File: config.mk
export PLATFORM = asap7
export DESIGN_NAME = mvm_sched
export DESIGN_NICKNAME = d
export VERILOG_FILES = /design/src/rtl/mvm_sched.sv
export SDC_FILE = /design/constraint.sdc
export NUM_CORES = 1
export LEC_CHECK = 0
export BUFFER_PORTS_ARGS = -buffer_cell BUFx2_ASAP7_75t_R
export CORE_MARGIN = 1
export CORE_UTILIZATION = 61
export CORNER = WC
export DETAILED_ROUTE_END_ITERATION = 6
export HOLD_SLACK_MARGIN = 12.0
export PLACE_DENSITY = 0.81
export SLEW_MARGIN = 5
export SYNTH_ARGS = -nofsm -noshare
export SYNTH_HDL_FRONTEND = slang
export SYNTH_SLANG_ARGS = --single-unit
export TNS_END_PERCENT = 20
File: constraint.sdc
# times in ps, capacitances in fF
create_clock -name clk -period 1070 [get_ports clk]
set_clock_uncertainty 5 [all_clocks]
set_input_delay 107 -clock clk [delete_from_list [all_inputs] [get_ports clk]]
set_output_delay 107 -clock clk [all_outputs]
set_load 2 [all_outputs]
File: src/rtl/mvm_sched.sv
// mvm_sched: sparsity-aware sequencer for the mvm matrix-vector datapath.
// Loads an activation vector, records its non-zero mask, then for each weight
// row clears the accumulator, issues only non-zero columns and hands off the
// row result.
module mvm_sched #(
    parameter int VEC_LEN = 8,
    parameter int ROWS    = 4,
    parameter int DATA_W  = 8,
    localparam int CW = (VEC_LEN > 1) ? $clog2(VEC_LEN) : 1,
    localparam int RW = (ROWS > 1) ? $clog2(ROWS) : 1
) (
    input  logic              clk,
    input  logic              rst_n,
    input  logic              in_valid,
    input  logic [DATA_W-1:0] in_data,
    output logic              in_ready,
    output logic              acc_clr,
    output logic              mac_en,
    output logic [RW-1:0]     mac_row,
    output logic [CW-1:0]     mac_col,
    output logic [DATA_W-1:0] mac_act,
    output logic              out_valid,
    output logic [RW-1:0]     out_row,
    input  logic              out_ready,
    output logic              vec_done,
    output logic [15:0]       skip_total
);

    typedef enum logic [1:0] {
        LOAD  = 2'd0,
        CLR   = 2'd1,
        ISSUE = 2'd2,
        EMIT  = 2'd3
    } state_t;

    state_t              state_q;
    logic [CW-1:0]       load_idx_q;
    logic [RW-1:0]       row_q;
    logic [CW-1:0]       col_q;
    logic [VEC_LEN-1:0]  mask_q;
    logic [DATA_W-1:0]   vec_q [VEC_LEN];
    logic [15:0]         skip_q;

    logic [CW-1:0]       first_col_d;
    logic                has_first_d;
    logic [CW-1:0]       next_col_d;
    logic                has_next_d;
    logic [16:0]         skip_sum_d;
    logic [15:0]         skip_d;

    // Lowest set mask bit, and lowest set mask bit strictly above col_q
    // (scanning downwards so the lowest match is the one that sticks).
    always_comb begin
        first_col_d = '0;
        has_first_d = 1'b0;
        next_col_d  = '0;
        has_next_d  = 1'b0;
        for (int unsigned i = VEC_LEN; i > 0; i--) begin
            if (mask_q[i-1]) begin
                first_col_d = CW'(i - 1);
                has_first_d = 1'b1;
                if (CW'(i - 1) > col_q) begin
                    next_col_d = CW'(i - 1);
                    has_next_d = 1'b1;
                end
            end
        end
    end

    // Skipped-slot accumulation for one row, clamped at 16'hFFFF.
    always_comb begin
        skip_sum_d = {1'b0, skip_q} + 17'(VEC_LEN) - 17'($countones(mask_q));
        skip_d     = skip_sum_d[16] ? 16'hFFFF : skip_sum_d[15:0];
    end

    // Sequencer state: load, per-row clear/issue/emit, skip accounting.
    always_ff @(posedge clk or negedge rst_n) begin
        if (!rst_n) begin
            state_q    <= LOAD;
            load_idx_q <= '0;
            row_q      <= '0;
            col_q      <= '0;
            mask_q     <= '0;
            skip_q     <= '0;
            for (int unsigned i = 0; i < VEC_LEN; i++) begin
                vec_q[i] <= '0;
            end
        end else begin
            unique case (state_q)
                LOAD: begin
                    if (in_valid) begin
                        vec_q[load_idx_q]  <= in_data;
                        mask_q[load_idx_q] <= (in_data != '0);
                        if (load_idx_q == CW'(VEC_LEN - 1)) begin
                            load_idx_q <= '0;
                            row_q      <= '0;
                            state_q    <= CLR;
                        end else begin
                            load_idx_q <= load_idx_q + CW'(1);
                        end
                    end
                end
                CLR: begin
                    col_q   <= first_col_d;
                    skip_q  <= skip_d;
                    state_q <= has_first_d ? ISSUE : EMIT;
                end
                ISSUE: begin
                    if (has_next_d) begin
                        col_q <= next_col_d;
                    end else begin
                        col_q   <= '0;
                        state_q <= EMIT;
                    end
                end
                EMIT: begin
                    if (out_ready) begin
                        if (row_q == RW'(ROWS - 1)) begin
                            row_q   <= '0;
                            mask_q  <= '0;
                            state_q <= LOAD;
                        end else begin
                            row_q   <= row_q + RW'(1);
                            state_q <= CLR;
                        end
                    end
                end
                default: state_q <= LOAD;
            endcase
        end
    end

    // Output decode from registered state; datapath fields are zeroed when idle.
    // vec_done qualifies the final EMIT with out_ready so it coincides with
    // the accepting handshake rather than trailing it by a cycle.
    always_comb begin
        in_ready   = (state_q == LOAD);
        acc_clr    = (state_q == CLR);
        mac_en     = (state_q == ISSUE);
        mac_row    = (state_q == ISSUE) ? row_q : '0;
        mac_col    = (state_q == ISSUE) ? col_q : '0;
        mac_act    = (state_q == ISSUE) ? vec_q[col_q] : '0;
        out_valid  = (state_q == EMIT);
        out_row    = (state_q == EMIT) ? row_q : '0;
        vec_done   = (state_q == EMIT) && out_ready && (row_q == RW'(ROWS - 1));
        skip_total = skip_q;
    end

endmodule

---- Yosys cells after proc, flatten, opt, wreduce, memory -nomap -nowiden ----
Cells that the tools add are included.
W data, S select, Z words.
storage, ports and cells
  bits in registers ....................... 98
  input port bits ......................... 12
  output and inout bits ................... 36
  logic and storage cells ................. 138
operators by class
  $add $sub $neg .......................... 11
  order comparisons ....................... 12
  equal/unequal tests ..................... 10
  multiplexer cells ....................... 77
  bitwise gates (word level) .............. 2
  reductions and logical operators ........ 12
operators by type and width
  kind                     number
  $mux W3                  25
  $bwmux W64               1
  $mux W8                  7
  $mux W1                  25
  $bmux W8 S3              1
  $demux W8 S3             1
  $mux W2                  10
  $add A16 B4 Y17 const B  1
  $sub A17 B4 Y17          1
  $mux W16                 1
  $pmux W8 S2              1
  $gt A3 B3 Y1 const A     4
  $reduce_and A4 Y1        3
  $add A1 B1 Y2            4
  $bwmux W8                1
  $ge A4 B4 Y1 const B     2
  $not A3 Y4               2
  $pmux W2 S4              1
  $reduce_bool A8 Y1       1
  $add A2 B2 Y3            2
  $eq A2 B2 Y1 const B     3
  $gt A2 B3 Y1 const A     2
  $ne A2 B1 Y1 const B     3
  $pmux W3 S2              1
  16 further kinds         21

---- Logic depth before layout (Yosys ltp) ----
Gate-level depths: netlist (run 1).
  depth in word-level cells ............... 17
  depth in mapped cells ................... 16
  mapped depth without buffers ............ 16

---- Worst setup path after synthesis (run 1) ----
Ideal clock, no wire load.
  path kind ............................... register to register
  start point ............................. reg mask_q[7]
  end point ............................... reg skip_q[14] (netlist: skip_total[14])
  arrival time ............................ 925.1 ps
  data required time ...................... 1,030.9 ps
  path slack .............................. 105.9 ps
  stages on the path, launching flop included .. 16
  buffers on the path ..................... 0
  clock period less this slack ............ 964.1 ps
  cells stage by stage .................... DFFASRHQNx1 > INVx1 > FAx1 > AND2x2 > FAx1 > INVx1 > FAx1 > OR3x1 > NOR2x1 > FAx1 > OR3x1 > OR4x2 > OR5x1 > OR2x2 > OAI21x1 > OA21x2
on the way
  cells in the longest elaborated chain, start to end .. 5
RTL lines
  element                              RTL line  text
  start: declaration                   40        logic [VEC_LEN-1:0] mask_q;
  start signal: indexed assignment     93        mask_q[load_idx_q] <= (in_data != '0);
  $add A1 B1 Y2 (not written as such)  72        skip_sum_d = {1'b0, skip_q} + 17'(VEC_LEN) - 17'($countones(mask_q));
  $add A2 B2 Y3 (not written as such)  72
  $add A3 B3 Y4 (not written as such)  72
  $sub A17 B4 Y17                      72
  $mux W16                             73        skip_d = skip_sum_d[16] ? 16'hFFFF : skip_sum_d[15:0];
  end signal: assignment               105       skip_q <= skip_d;
  end: declaration                     42        logic [15:0] skip_q;
No other way between the ends.
A chain may end at the register's enable or synchronous reset.

---- Worst setup path after layout (run 1) ----
  start point ............................. reg mask_q[3]
  end point ............................... reg skip_q[14] (netlist: skip_total[14])
Same word-level chain as after synthesis.

==> run summary, run 1 <==
Critical Path RT: 1136 ps
Initial Utilization: 0.6246
DRC: 0
Reg-to-reg setup timing slack: 56 ps
Post-route ant nets: 0
Max Cap Viol: 0
Dpl cells: 828
Setup ws final: 56.31 ps
R2r worst-path depth: 15
Pins over their slew limit: 0
Filler cells: 679
Max Root-Sink Buffers: 2
Clock share of power: 0.132
CP Depth: 15
Setup slack at placement: 29.79 ps
Routability Congestion: 0.5858
Nets: 773
First-iteration detailed-routing DRC count: 181
Number of global-route vias before repair: 5667
Rows: 43
NetSw: 159.3 uW
Final worst hold slack: 25.48 ps
Sink Count: 98
Max stage delay cell, worst path: DFFASRHQNx1
RR Endpoint: skip_total[14]
Design area: 94.04 sq um
Total die area: 191.2 sq um
Drt wl/cell: 2.057 microns
HPWL Detailed: 1184 microns
Core area: 136.7 sq um
Worst setup path class: register to register
Htree depth: 3
Final Hold Vio Count: 0
Cell mode on critical path: FAx1
Fmax: 0.9865 GHz
CP top delay family: simple AND/OR/NAND/NOR gates
Placed inst area: 92.01 sq um
Slew of the pin with the lowest slew margin: 265.8 ps
Reg2reg start: mask_q[3]
Fin cells: 845
Worst setup startpoint: mask_q[3]
Power after layout: 399.1 uW
Vias per inst: 7.273
CP Launch Type: register
Fin Setup TNS: 0 ps
GR Overflow Total: 0
Slowest stage delay, CP: 117 ps
Period utilization: 0.9474
Syn Area/Cell: 0.1330 sq um
Primary flip-flop cell chosen by synthesis mapping: DFFASRHQNx1
Area grow syn2layout: 10.16%
Worst Path Buf+Inv: 2
CP endpoint kind: register
Async SR Flop Fraction: 1.000
Final setup violation count: 0
Outcome: finished, final reports clean
Ys Warns: 1
RSZ-0062 raised after global routing: no
VDD IR max: 2129 uV
Cts bufs inserted: 9
Crit path cell chain: INVx1 > FAx1 > AND2x2 > FAx1 > INVx1 > FAx1 > OR3x1 > NOR2x1 > FAx1 > OR3x1 > OR4x2 > OR5x1 > OR2x2 > OAI21x1 > OA21x2
Min cycle time layout: 1014 ps
CP arrival: 1079 ps
Ports: 48
Reg clk slew, reported paths: 43 ps
CTS root buf: BUFx4
CP max FO: 6
Register area share after synthesis: 0.4352
Overall die width: 13.83 microns
Max_slew headroom: 0.1693
PD cells: 4244 nW/um^2
Insertion delay to the later sink of the worst-skew pair: 97 ps
Total GRT Usage: 0.1132
Drt total wl: 1738 microns
Antenna cell count: 0
Pint: 238.9 uW
Proportion of power drawn by combinational gates: 0.536
FF+latch count, synth: 98
CTS tree: done
Final Core Density: 0.6881
Synth Instances: 642
Die height: 13.83 microns
Critical path capture point: skip_total[14]
Port bufs: 47
Sw frac: 0.3991
First-pass GRT wire length: 2800 microns
HP Class: input port to register
1st-pass router iterations: 4
Via count: 6146
Sequential share of power: 0.332
Leak Pwr: 921.4 nW
Share of layout cells above drive strength 1: 0.2451
Post_cts resized: 0
Netlist cell types: 31
Largest net degree at the start of global routing: 71
Mapped cell area: 85.37 sq um
## cell usage after synthesis (3+ instances only)
library cell	number	area [sq um]
DFFASRHQNx1	98	37.15
INVx1	79	3.455
NAND2x1	76	6.648
AO21x1	66	5.774
OA21x2	50	5.103
NOR2x1	46	4.024
BUFx2	43	3.135
OA211x2	38	4.432
OR3x1	31	2.712
AND3x1	30	2.624
AND2x2	12	1.050
AOI21x1	9	1.050
FAx1	7	1.429
AO22x1	6	0.7873
AO32x1	6	0.6998
OR2x2	6	0.5249
AND4x1	5	0.5103
BUFx6f	5	0.7290
OAI21x1	5	0.5832
OR4x1	4	0.4082
AO221x1	3	0.4374
BUFx3	3	0.2624
XNOR2x2	3	0.4811
## placed cells by master, fill, tap and decap left out, drive strengths merged, types with 6 or more instances in the layout
cell type  count
AND2          12
AND3          30
AO21          66
AO22           6
AO32           6
AOI21          9
BUF           69
DFFASRHQN     98
FA             7
INV           82
NAND2         76
NOR2          46
OA21          50
OA211         38
OR2            6
OR3           31
TIEHI         98
## kinds of logic after synthesis
kind of cell	count (synthesis)	synth area share
buf+inv	131	0.08950
xor+xnor	5	0.009394
flops	98	0.4352
compound gates	187	0.2278
simple gates	213	0.2208
other cells	1	0.0005124
fa+ha+maj	7	0.01674
## sequential cells by signal, summed over array words and instances, names as in the netlist
| register | cells |
|---|---|
| row_q | 2 |
| vec_q | 64 |
| state_q | 2 |
| load_idx_q | 3 |
| mask_q | 8 |
| col_q | 3 |
| skip_total | 16 |
## layer usage
metal / global-route usage / routed length, microns
M2: 0.2558 / 574
M7: 0 / 0
M6: 0 / 0
M3: 0.2400 / 914
M4: 0.02721 / 208
M5: 0.02990 / 40
## worst min-delay path by stage
stage | slack, ps | startpoint | cells after the start | endpoint
floorplan | 74 | rst_n | 0 | col_q[0]
global placement | 78 | skip_total[1] | 1 | skip_total[1]
detailed placement | 79 | skip_total[1] | 1 | skip_total[1]
CTS | 21 | out_ready | 2 | state_q[1]
global route | 20 | out_ready | 2 | state_q[1]
finish | 25 | out_ready | 2 | state_q[1]
## area by class of cell
cell class | count | area, sq um | share of cell area
inverter | 80 | 3.514 | 0.03736
multi-input combinational | 412 | 40.53 | 0.4310
tap | 86 | 2.508 | 0.02667
timing repair buffer | 55 | 4.097 | 0.04357
clock buffer | 14 | 1.779 | 0.01891
clock inverter | 2 | 0.1750 | 0.001860
sequential | 98 | 37.15 | 0.3950
tie | 98 | 4.287 | 0.04558
## timing repair
item / 4_1_cts / 5_1_grt
setup endpoints to repair: 0 / 1
setup buffers: 0 / 1
hold buffers: 0 / 0
## power by group through the flow
| stage | Sequential, mW | Clock, mW | Combinational [mW] |
|---|---|---|---|
| 4_1_cts | 0.132 | 0.0533 | 0.212 |
| 5_1_grt | 0.134 | 0.0559 | 0.224 |
| 3_3_place_gp | 0.134 | 0 | 0.208 |
| 3_5_place_dp | 0.135 | 0 | 0.211 |
| 2_1_floorplan | 0.129 | 0 | 0.191 |
| 6_report | 0.132 | 0.0526 | 0.214 |
No activity file was read; power rests on OpenSTA's default activity.
==> run 2: changes to the inputs <==
--- a/config.mk
+++ b/config.mk
@@ -5,6 +5,7 @@
 export SDC_FILE = /design/constraint.sdc
 export NUM_CORES = 1
 export LEC_CHECK = 0
+export ABC_AREA = 1
 export BUFFER_PORTS_ARGS = -buffer_cell BUFx2_ASAP7_75t_R
 export CORE_MARGIN = 1
 export CORE_UTILIZATION = 61
==> run summary, run 2 <==
First-pass GRT wire length: 2906 microns (+3.8%)
Most frequent cells in the layout: NAND2x1 (135), DFFASRHQNx1 (98), TIEHIx1 (98), INVx1 (94), OA21x2 (76)
Number of global-route vias before repair: 5900 (+4.1%)
Most common cell after layout, fill and taps aside: NAND2x1
First-iteration detailed-routing DRC count: 172 (-5.0%)
Ys Warns: 1 (unchanged)
Nets: 839 (+8.5%)
Via count: 6440 (+4.8%)
DRC: 0 (unchanged)
Max Root-Sink Buffers: 2 (unchanged)
PD cells: 5865 nW/um^2 (+38%)
Fin Setup TNS: 0 ps (unchanged)
Fin cells: 914 (+8.2%)
1st-pass router iterations: 4 (unchanged)
Area contributors post-synth: DFFASRHQNx1 (40%), NAND2x1 (13%), OA21x2 (8.4%)
Outcome: finished, final reports clean
Syn Area/Cell: 0.1330 sq um (about the same)
Max stage delay cell, worst path: FAx1
CP max FO: 4 (-2)
Final Core Density: 0.6839 (-0.004199)
Synth Instances: 692 (+7.8%)
Initial Utilization: 0.6207 (-0.003852)
Worst setup startpoint: mask_q[6]
Filler cells: 791 (+16%)
Post_cts resized: 0 (unchanged)
Power after layout: 594.7 uW (+49%)
Min cycle time layout: 999.8 ps (-13.88 ps)
Worst Path Buf+Inv: 3 (+1)
Worst setup path class: register to register
Largest register FFs: 64 (unchanged)
R2r worst-path depth: 16 (+1)
CP Depth: 16 (+1)
Total GRT Usage: 0.1095 (-0.003687)
VDD IR max: 2075 uV (-2.5%)
Overall die width: 14.28 microns (+3.3%)
Register area share after synthesis: 0.4036 (-0.03157)
Routability Congestion: 0.5547 (-5.3%)
CP arrival: 1056 ps (-23 ps)
Drt wl/cell: 1.975 microns (-4.0%)
Total die area: 204.0 sq um (+6.7%)
Slowest stage delay, CP: 174 ps (+57 ps)
CP top delay family: adder cells
Port bufs: 47 (unchanged)
Slew of the pin with the lowest slew margin: 288.7 ps (+22.88 ps)
Rows: 45 (+4.7%)
Commonest cells post-synth: NAND2x1 (135), DFFASRHQNx1 (98), INVx1 (95)
Final worst hold slack: 34.53 ps (+9.053 ps)
Final Hold Vio Count: 0 (unchanged)
Async SR Flop Fraction: 1.000 (unchanged)
Critical path capture point: skip_total[13]
Leak Pwr: 900.4 nW (-2.3%)
Cts hold-fix bufs: 0 (unchanged)
Reg2reg start: mask_q[6]
Netlist cell types: 37 (+19%)
Die height: 14.28 microns (+3.3%)
Max_slew headroom: 0.09786 (-0.07149)
Drt total wl: 1805 microns (+3.9%)
Period utilization: 0.9344 (-0.01298)
Htree depth: 3 (unchanged)
Crit path cell chain: INVx1 > FAx1 > AND2x2 > FAx1 > INVx1 > FAx1 > NOR3x2 > FAx1 > INVx1 > AND2x2 > NAND2x1 > NOR2x1 > NAND2x1 > NAND2x1 > OA21x2 > OAI21x1
HPWL Detailed: 1282 microns (+8.3%)
Post-CTS Setup Bufs: 0 (unchanged)
Reg clk slew, reported paths: 42 ps (about the same)
Core area: 148.3 sq um (+8.5%)
Critical Path RT: 1127 ps (-9 ps)
Biggest register: vec_q
GR Overflow Total: 0 (unchanged)
Area grow syn2layout: 10.17% (about the same)
Sink Count: 98 (unchanged)
Insertion delay to the later sink of the worst-skew pair: 97 ps (about the same)
Cell mode on critical path: FAx1
Reg-to-reg setup timing slack: 70 ps (+14 ps)
Post-route ant nets: 0 (unchanged)
Primary flip-flop cell chosen by synthesis mapping: DFFASRHQNx1
Vias per inst: 7.046 (-3.1%)
Max Cap Viol: 0 (unchanged)
Area leader, netlist: DFFASRHQNx1
RSZ-0062 raised after global routing: no
FF+latch count, synth: 98 (unchanged)
Cts bufs inserted: 9 (unchanged)
Final setup violation count: 0 (unchanged)
Fmax: 1.000 GHz (+1.4%)
Largest net degree at the start of global routing: 51 (-28%)
CTS root buf: BUFx4
CTS tree: done
Share of layout cells above drive strength 1: 0.2306 (-0.01448)
Ports: 48 (unchanged)
CP Launch Type: register
Synth top area share: 0.4036 (-0.03157)
Most numerous cell in the Yosys netlist: NAND2x1
Antenna cell count: 0 (unchanged)
CP endpoint kind: register
RR Endpoint: skip_total[13]
HP Class: input port to asynchronous set/reset pin
Dpl cells: 899 (+8.6%)
Mapped cell area: 92.04 sq um (+7.8%)
Pins over their slew limit: 0 (unchanged)
run 2: cell types whose count changed after synthesis, moves of 10 or more:
cell / previous run / this run
NAND2x1: 76 / 135
OA211x2: 38 / 1
OR3x1: 31 / 3
BUFx2: 43 / 17
OA21x2: 50 / 76
AO21x1: 66 / 45
INVx1: 79 / 95
AOI21x1: 9 / 21
XOR2x2: 2 / 13
AO22x1: 6 / 16
AO32x1: 6 / 16
run 2: final cells by class:
cell class	instances	area, sq um	share of cell area
Multi-Input combinational cell	461	47.46	0.4680
Sequential cell	98	37.15	0.3664
Inverter	102	4.636	0.04572
Tie cell	98	4.287	0.04227
Timing Repair Buffer	50	3.689	0.03638
Tap cell	90	2.624	0.02588
Clock buffer	12	1.268	0.01251
Clock inverter	3	0.2916	0.002876
run 2: through the flow:
| stage | instance area [sq um] | setup slack (ps) |
|---|---|---|
| detailed placement | 99.84 | 77.44 |
| finish | 101.4 | 70.19 |
| global route | 101.4 | 28.50 |
| floorplan | 96.29 | 165.6 |
| global placement | 99.84 | 119.7 |
| CTS | 101.4 | 71.72 |
run 2: cells by family (layout without fill, tap and decap cells):
| family | after synthesis | in the layout | synth area share |
|---|---|---|---|
| compound gates | 192 | 192 | 0.2200 |
| xor+xnor | 20 | 20 | 0.03485 |
| fa+ha+maj | 7 | 7 | 0.01552 |
| buf+inv | 132 | 167 | 0.08031 |
| flops | 98 | 98 | 0.4036 |
| other cells | 1 | 98 | 0.0004752 |
| simple gates | 242 | 242 | 0.2452 |
run 2: how the worst min path moves through the flow:
stage	from	to	slack (ps)	depth (start not counted)
floorplan	rst_n	col_q[0]	74	0
global placement	vec_q[31]	vec_q[31]	97	2
detailed placement	vec_q[29]	vec_q[29]	97	2
CTS	rst_n	skip_total[10]	37	1
global route	rst_n	skip_total[14]	33	1
finish	rst_n	skip_total[10]	35	1
run 2: per-layer routing:
metal / track usage / part of all wire / wire (microns)
M2: 0.2513 / 0.34 / 618
M3: 0.2325 / 0.52 / 943
M4: 0.02486 / 0.12 / 217
M5: 0.02332 / 0.014 / 25
M6: 0 / 0 / 0
M7: 0 / 0 / 0
run 2: power breakdown:
group	total, mW	internal [mW]	leakage, nW	switching [mW]
Sequential	0.178	0.142	253	0.0354
Clock	0.0460	0.0177	25.9	0.0283
Combinational	0.371	0.169	622	0.201
==> run 3: changes to the inputs <==
--- a/config.mk
+++ b/config.mk
@@ -8,11 +8,12 @@
 export ABC_AREA = 1
 export BUFFER_PORTS_ARGS = -buffer_cell BUFx2_ASAP7_75t_R
 export CORE_MARGIN = 1
-export CORE_UTILIZATION = 61
+export CORE_UTILIZATION = 63
 export CORNER = WC
+export CTS_BUF_LIST = BUFx4_ASAP7_75t_R BUFx8_ASAP7_75t_R
 export DETAILED_ROUTE_END_ITERATION = 6
 export HOLD_SLACK_MARGIN = 12.0
-export PLACE_DENSITY = 0.81
+export PLACE_DENSITY = 0.83
 export SLEW_MARGIN = 5
 export SYNTH_ARGS = -nofsm -noshare
 export SYNTH_HDL_FRONTEND = slang
==> run summary, run 3 (synthesized netlist as in run 2, its figures left out) <==
Drt wl/cell: 1.950 microns (-1.3%)
Vias per inst: 6.999 (-0.67%)
Antenna cell count: 0 (unchanged)
PD cells: 5829 nW/um^2 (-0.61%)
Critical Path RT: 1129 ps (+2 ps)
Outcome: finished, final reports clean
Share of layout cells above drive strength 1: 0.2334 (+0.002791)
HP Class: input port to asynchronous set/reset pin
CP endpoint kind: register
Insertion delay to the later sink of the worst-skew pair: 97 ps (about the same)
Final Core Density: 0.7106 (+0.02668)
CTS tree: done
Final setup violation count: 0 (unchanged)
Routability Congestion: 0.5661 (+2.1%)
Largest net degree at the start of global routing: 61 (+20%)
GR Overflow Total: 0 (unchanged)
Final Hold Vio Count: 0 (unchanged)
Number of global-route vias before repair: 6071 (+2.9%)
Rows: 44 (-2.2%)
Wl on M2: 601 microns (-2.8%)
Design area: 101.7 sq um (+0.24%)
First-iteration detailed-routing DRC count: 118 (-31%)
Sink Count: 98 (unchanged)
Most common cell after layout, fill and taps aside: NAND2x1
Worst setup path class: register to register
Drt total wl: 1784 microns (-1.2%)
CP arrival: 1040 ps (-16 ps)
Nets: 841 (+0.24%)
Post_cts resized: 0 (unchanged)
Ports: 48 (unchanged)
First-pass GRT wire length: 2913 microns (+0.24%)
HPWL Detailed: 1255 microns (-2.1%)
Power after layout: 592.5 uW (-0.37%)
Total die area: 198.4 sq um (-2.7%)
M3 WL post-DR: 939 microns (-0.42%)
CP max FO: 4 (unchanged)
Most frequent cells in the layout: NAND2x1 (135), DFFASRHQNx1 (98), TIEHIx1 (98), INVx1 (94), OA21x2 (76)
Htree depth: 3 (unchanged)
CP Launch Type: register
Area grow syn2layout: 10.44%
Final worst hold slack: 38.69 ps (+4.155 ps)
Period utilization: 0.9174 (-0.01702)
DRC: 0 (unchanged)
CTS root buf: BUFx4
Largest register FFs: 64 (unchanged)
1st-pass router iterations: 4 (unchanged)
Fmax: 1.019 GHz (+1.9%)
Max Cap Viol: 0 (unchanged)
Max Root-Sink Buffers: 2 (unchanged)
Placed inst area: 99.93 sq um (about the same)
Overall die width: 14.09 microns (-1.4%)
Max_slew headroom: 0.1786 (+0.08075)
Slew of the pin with the lowest slew margin: 262.8 ps (-25.84 ps)
Cts hold-fix bufs: 0 (unchanged)
RSZ-0062 raised after global routing: no
VDD IR max: 2110 uV (+1.7%)
DR WL M4: 200 microns (-7.8%)
Initial Utilization: 0.6434 (+0.02265)
Pins over their slew limit: 0 (unchanged)
Min cycle time layout: 981.6 ps (-18.21 ps)
Reg clk slew, reported paths: 45 ps (+3 ps)
Die height: 14.09 microns (-1.4%)
Total GRT Usage: 0.1148 (+0.005250)
Biggest register: vec_q
Leak Pwr: 901.0 nW (about the same)
Post-CTS Setup Bufs: 0 (unchanged)
Post-route ant nets: 0 (unchanged)
Core area: 143.1 sq um (-3.5%)
Via count: 6404 (-0.56%)
Fin Setup TNS: 0 ps (unchanged)
Cts bufs inserted: 9 (unchanged)
Port bufs: 47 (unchanged)
## run 3: metal layers
layer  track usage  part of all wire
M2          0.2515              0.34
M3          0.2518              0.53
M4         0.02307              0.11
M5         0.03083             0.024
M6               0                 0
M7               0                 0
## run 3: worst max-delay path: stages (launching register included)
cell         delay, ps
DFFASRHQNx1        116
INVx1               51
FAx1               125
AND2x2              60
FAx1                34
INVx1               32
FAx1               172
NOR3x2              72
FAx1                55
INVx1               36
AND2x2              44
NAND2x1             25
NOR2x1              36
NAND2x1             29
NAND2x1             16
OA21x2              28
OAI21x1             12
## run 3: final timing paths
check,depth (start not counted),endpoint,startpoint,slack [ps]
setup / recovery,16,skip_total[13],mask_q[6],88
hold / removal,1,row_q[1],rst_n,39
setup reg to reg,16,skip_total[13],mask_q[6],88
hold reg to reg,2,vec_q[26],vec_q[26],97
max in group asynchronous,2,vec_q[47],rst_n,826
min in group clk,2,vec_q[34],in_data[2],48
## run 3: through the flow
stage,setup slack (ps),cells
2_1_floorplan,165.6,789
3_3_place_gp,124.0,899
3_5_place_dp,95.65,899
4_1_cts,89.71,915
5_1_grt,24.40,915
6_report,88.40,915
## run 3: area by class of cell
type | count | area [sq um]
clock buffers | 10 | 1.021
clock inverters | 6 | 0.6998
fillers | 762 | 41.41
inverters | 102 | 4.636
multi-input cells | 461 | 47.46
flip-flops and latches | 98 | 37.15
well taps | 88 | 2.566
tie cells | 98 | 4.287
repair buffers | 52 | 3.835
## run 3: report_power, final
part	switching, mW	internal (mW)	leakage, nW	total, mW
combinational	0.200	0.170	624	0.370
clock	0.0291	0.0154	24.1	0.0444
sequential	0.0356	0.142	253	0.178
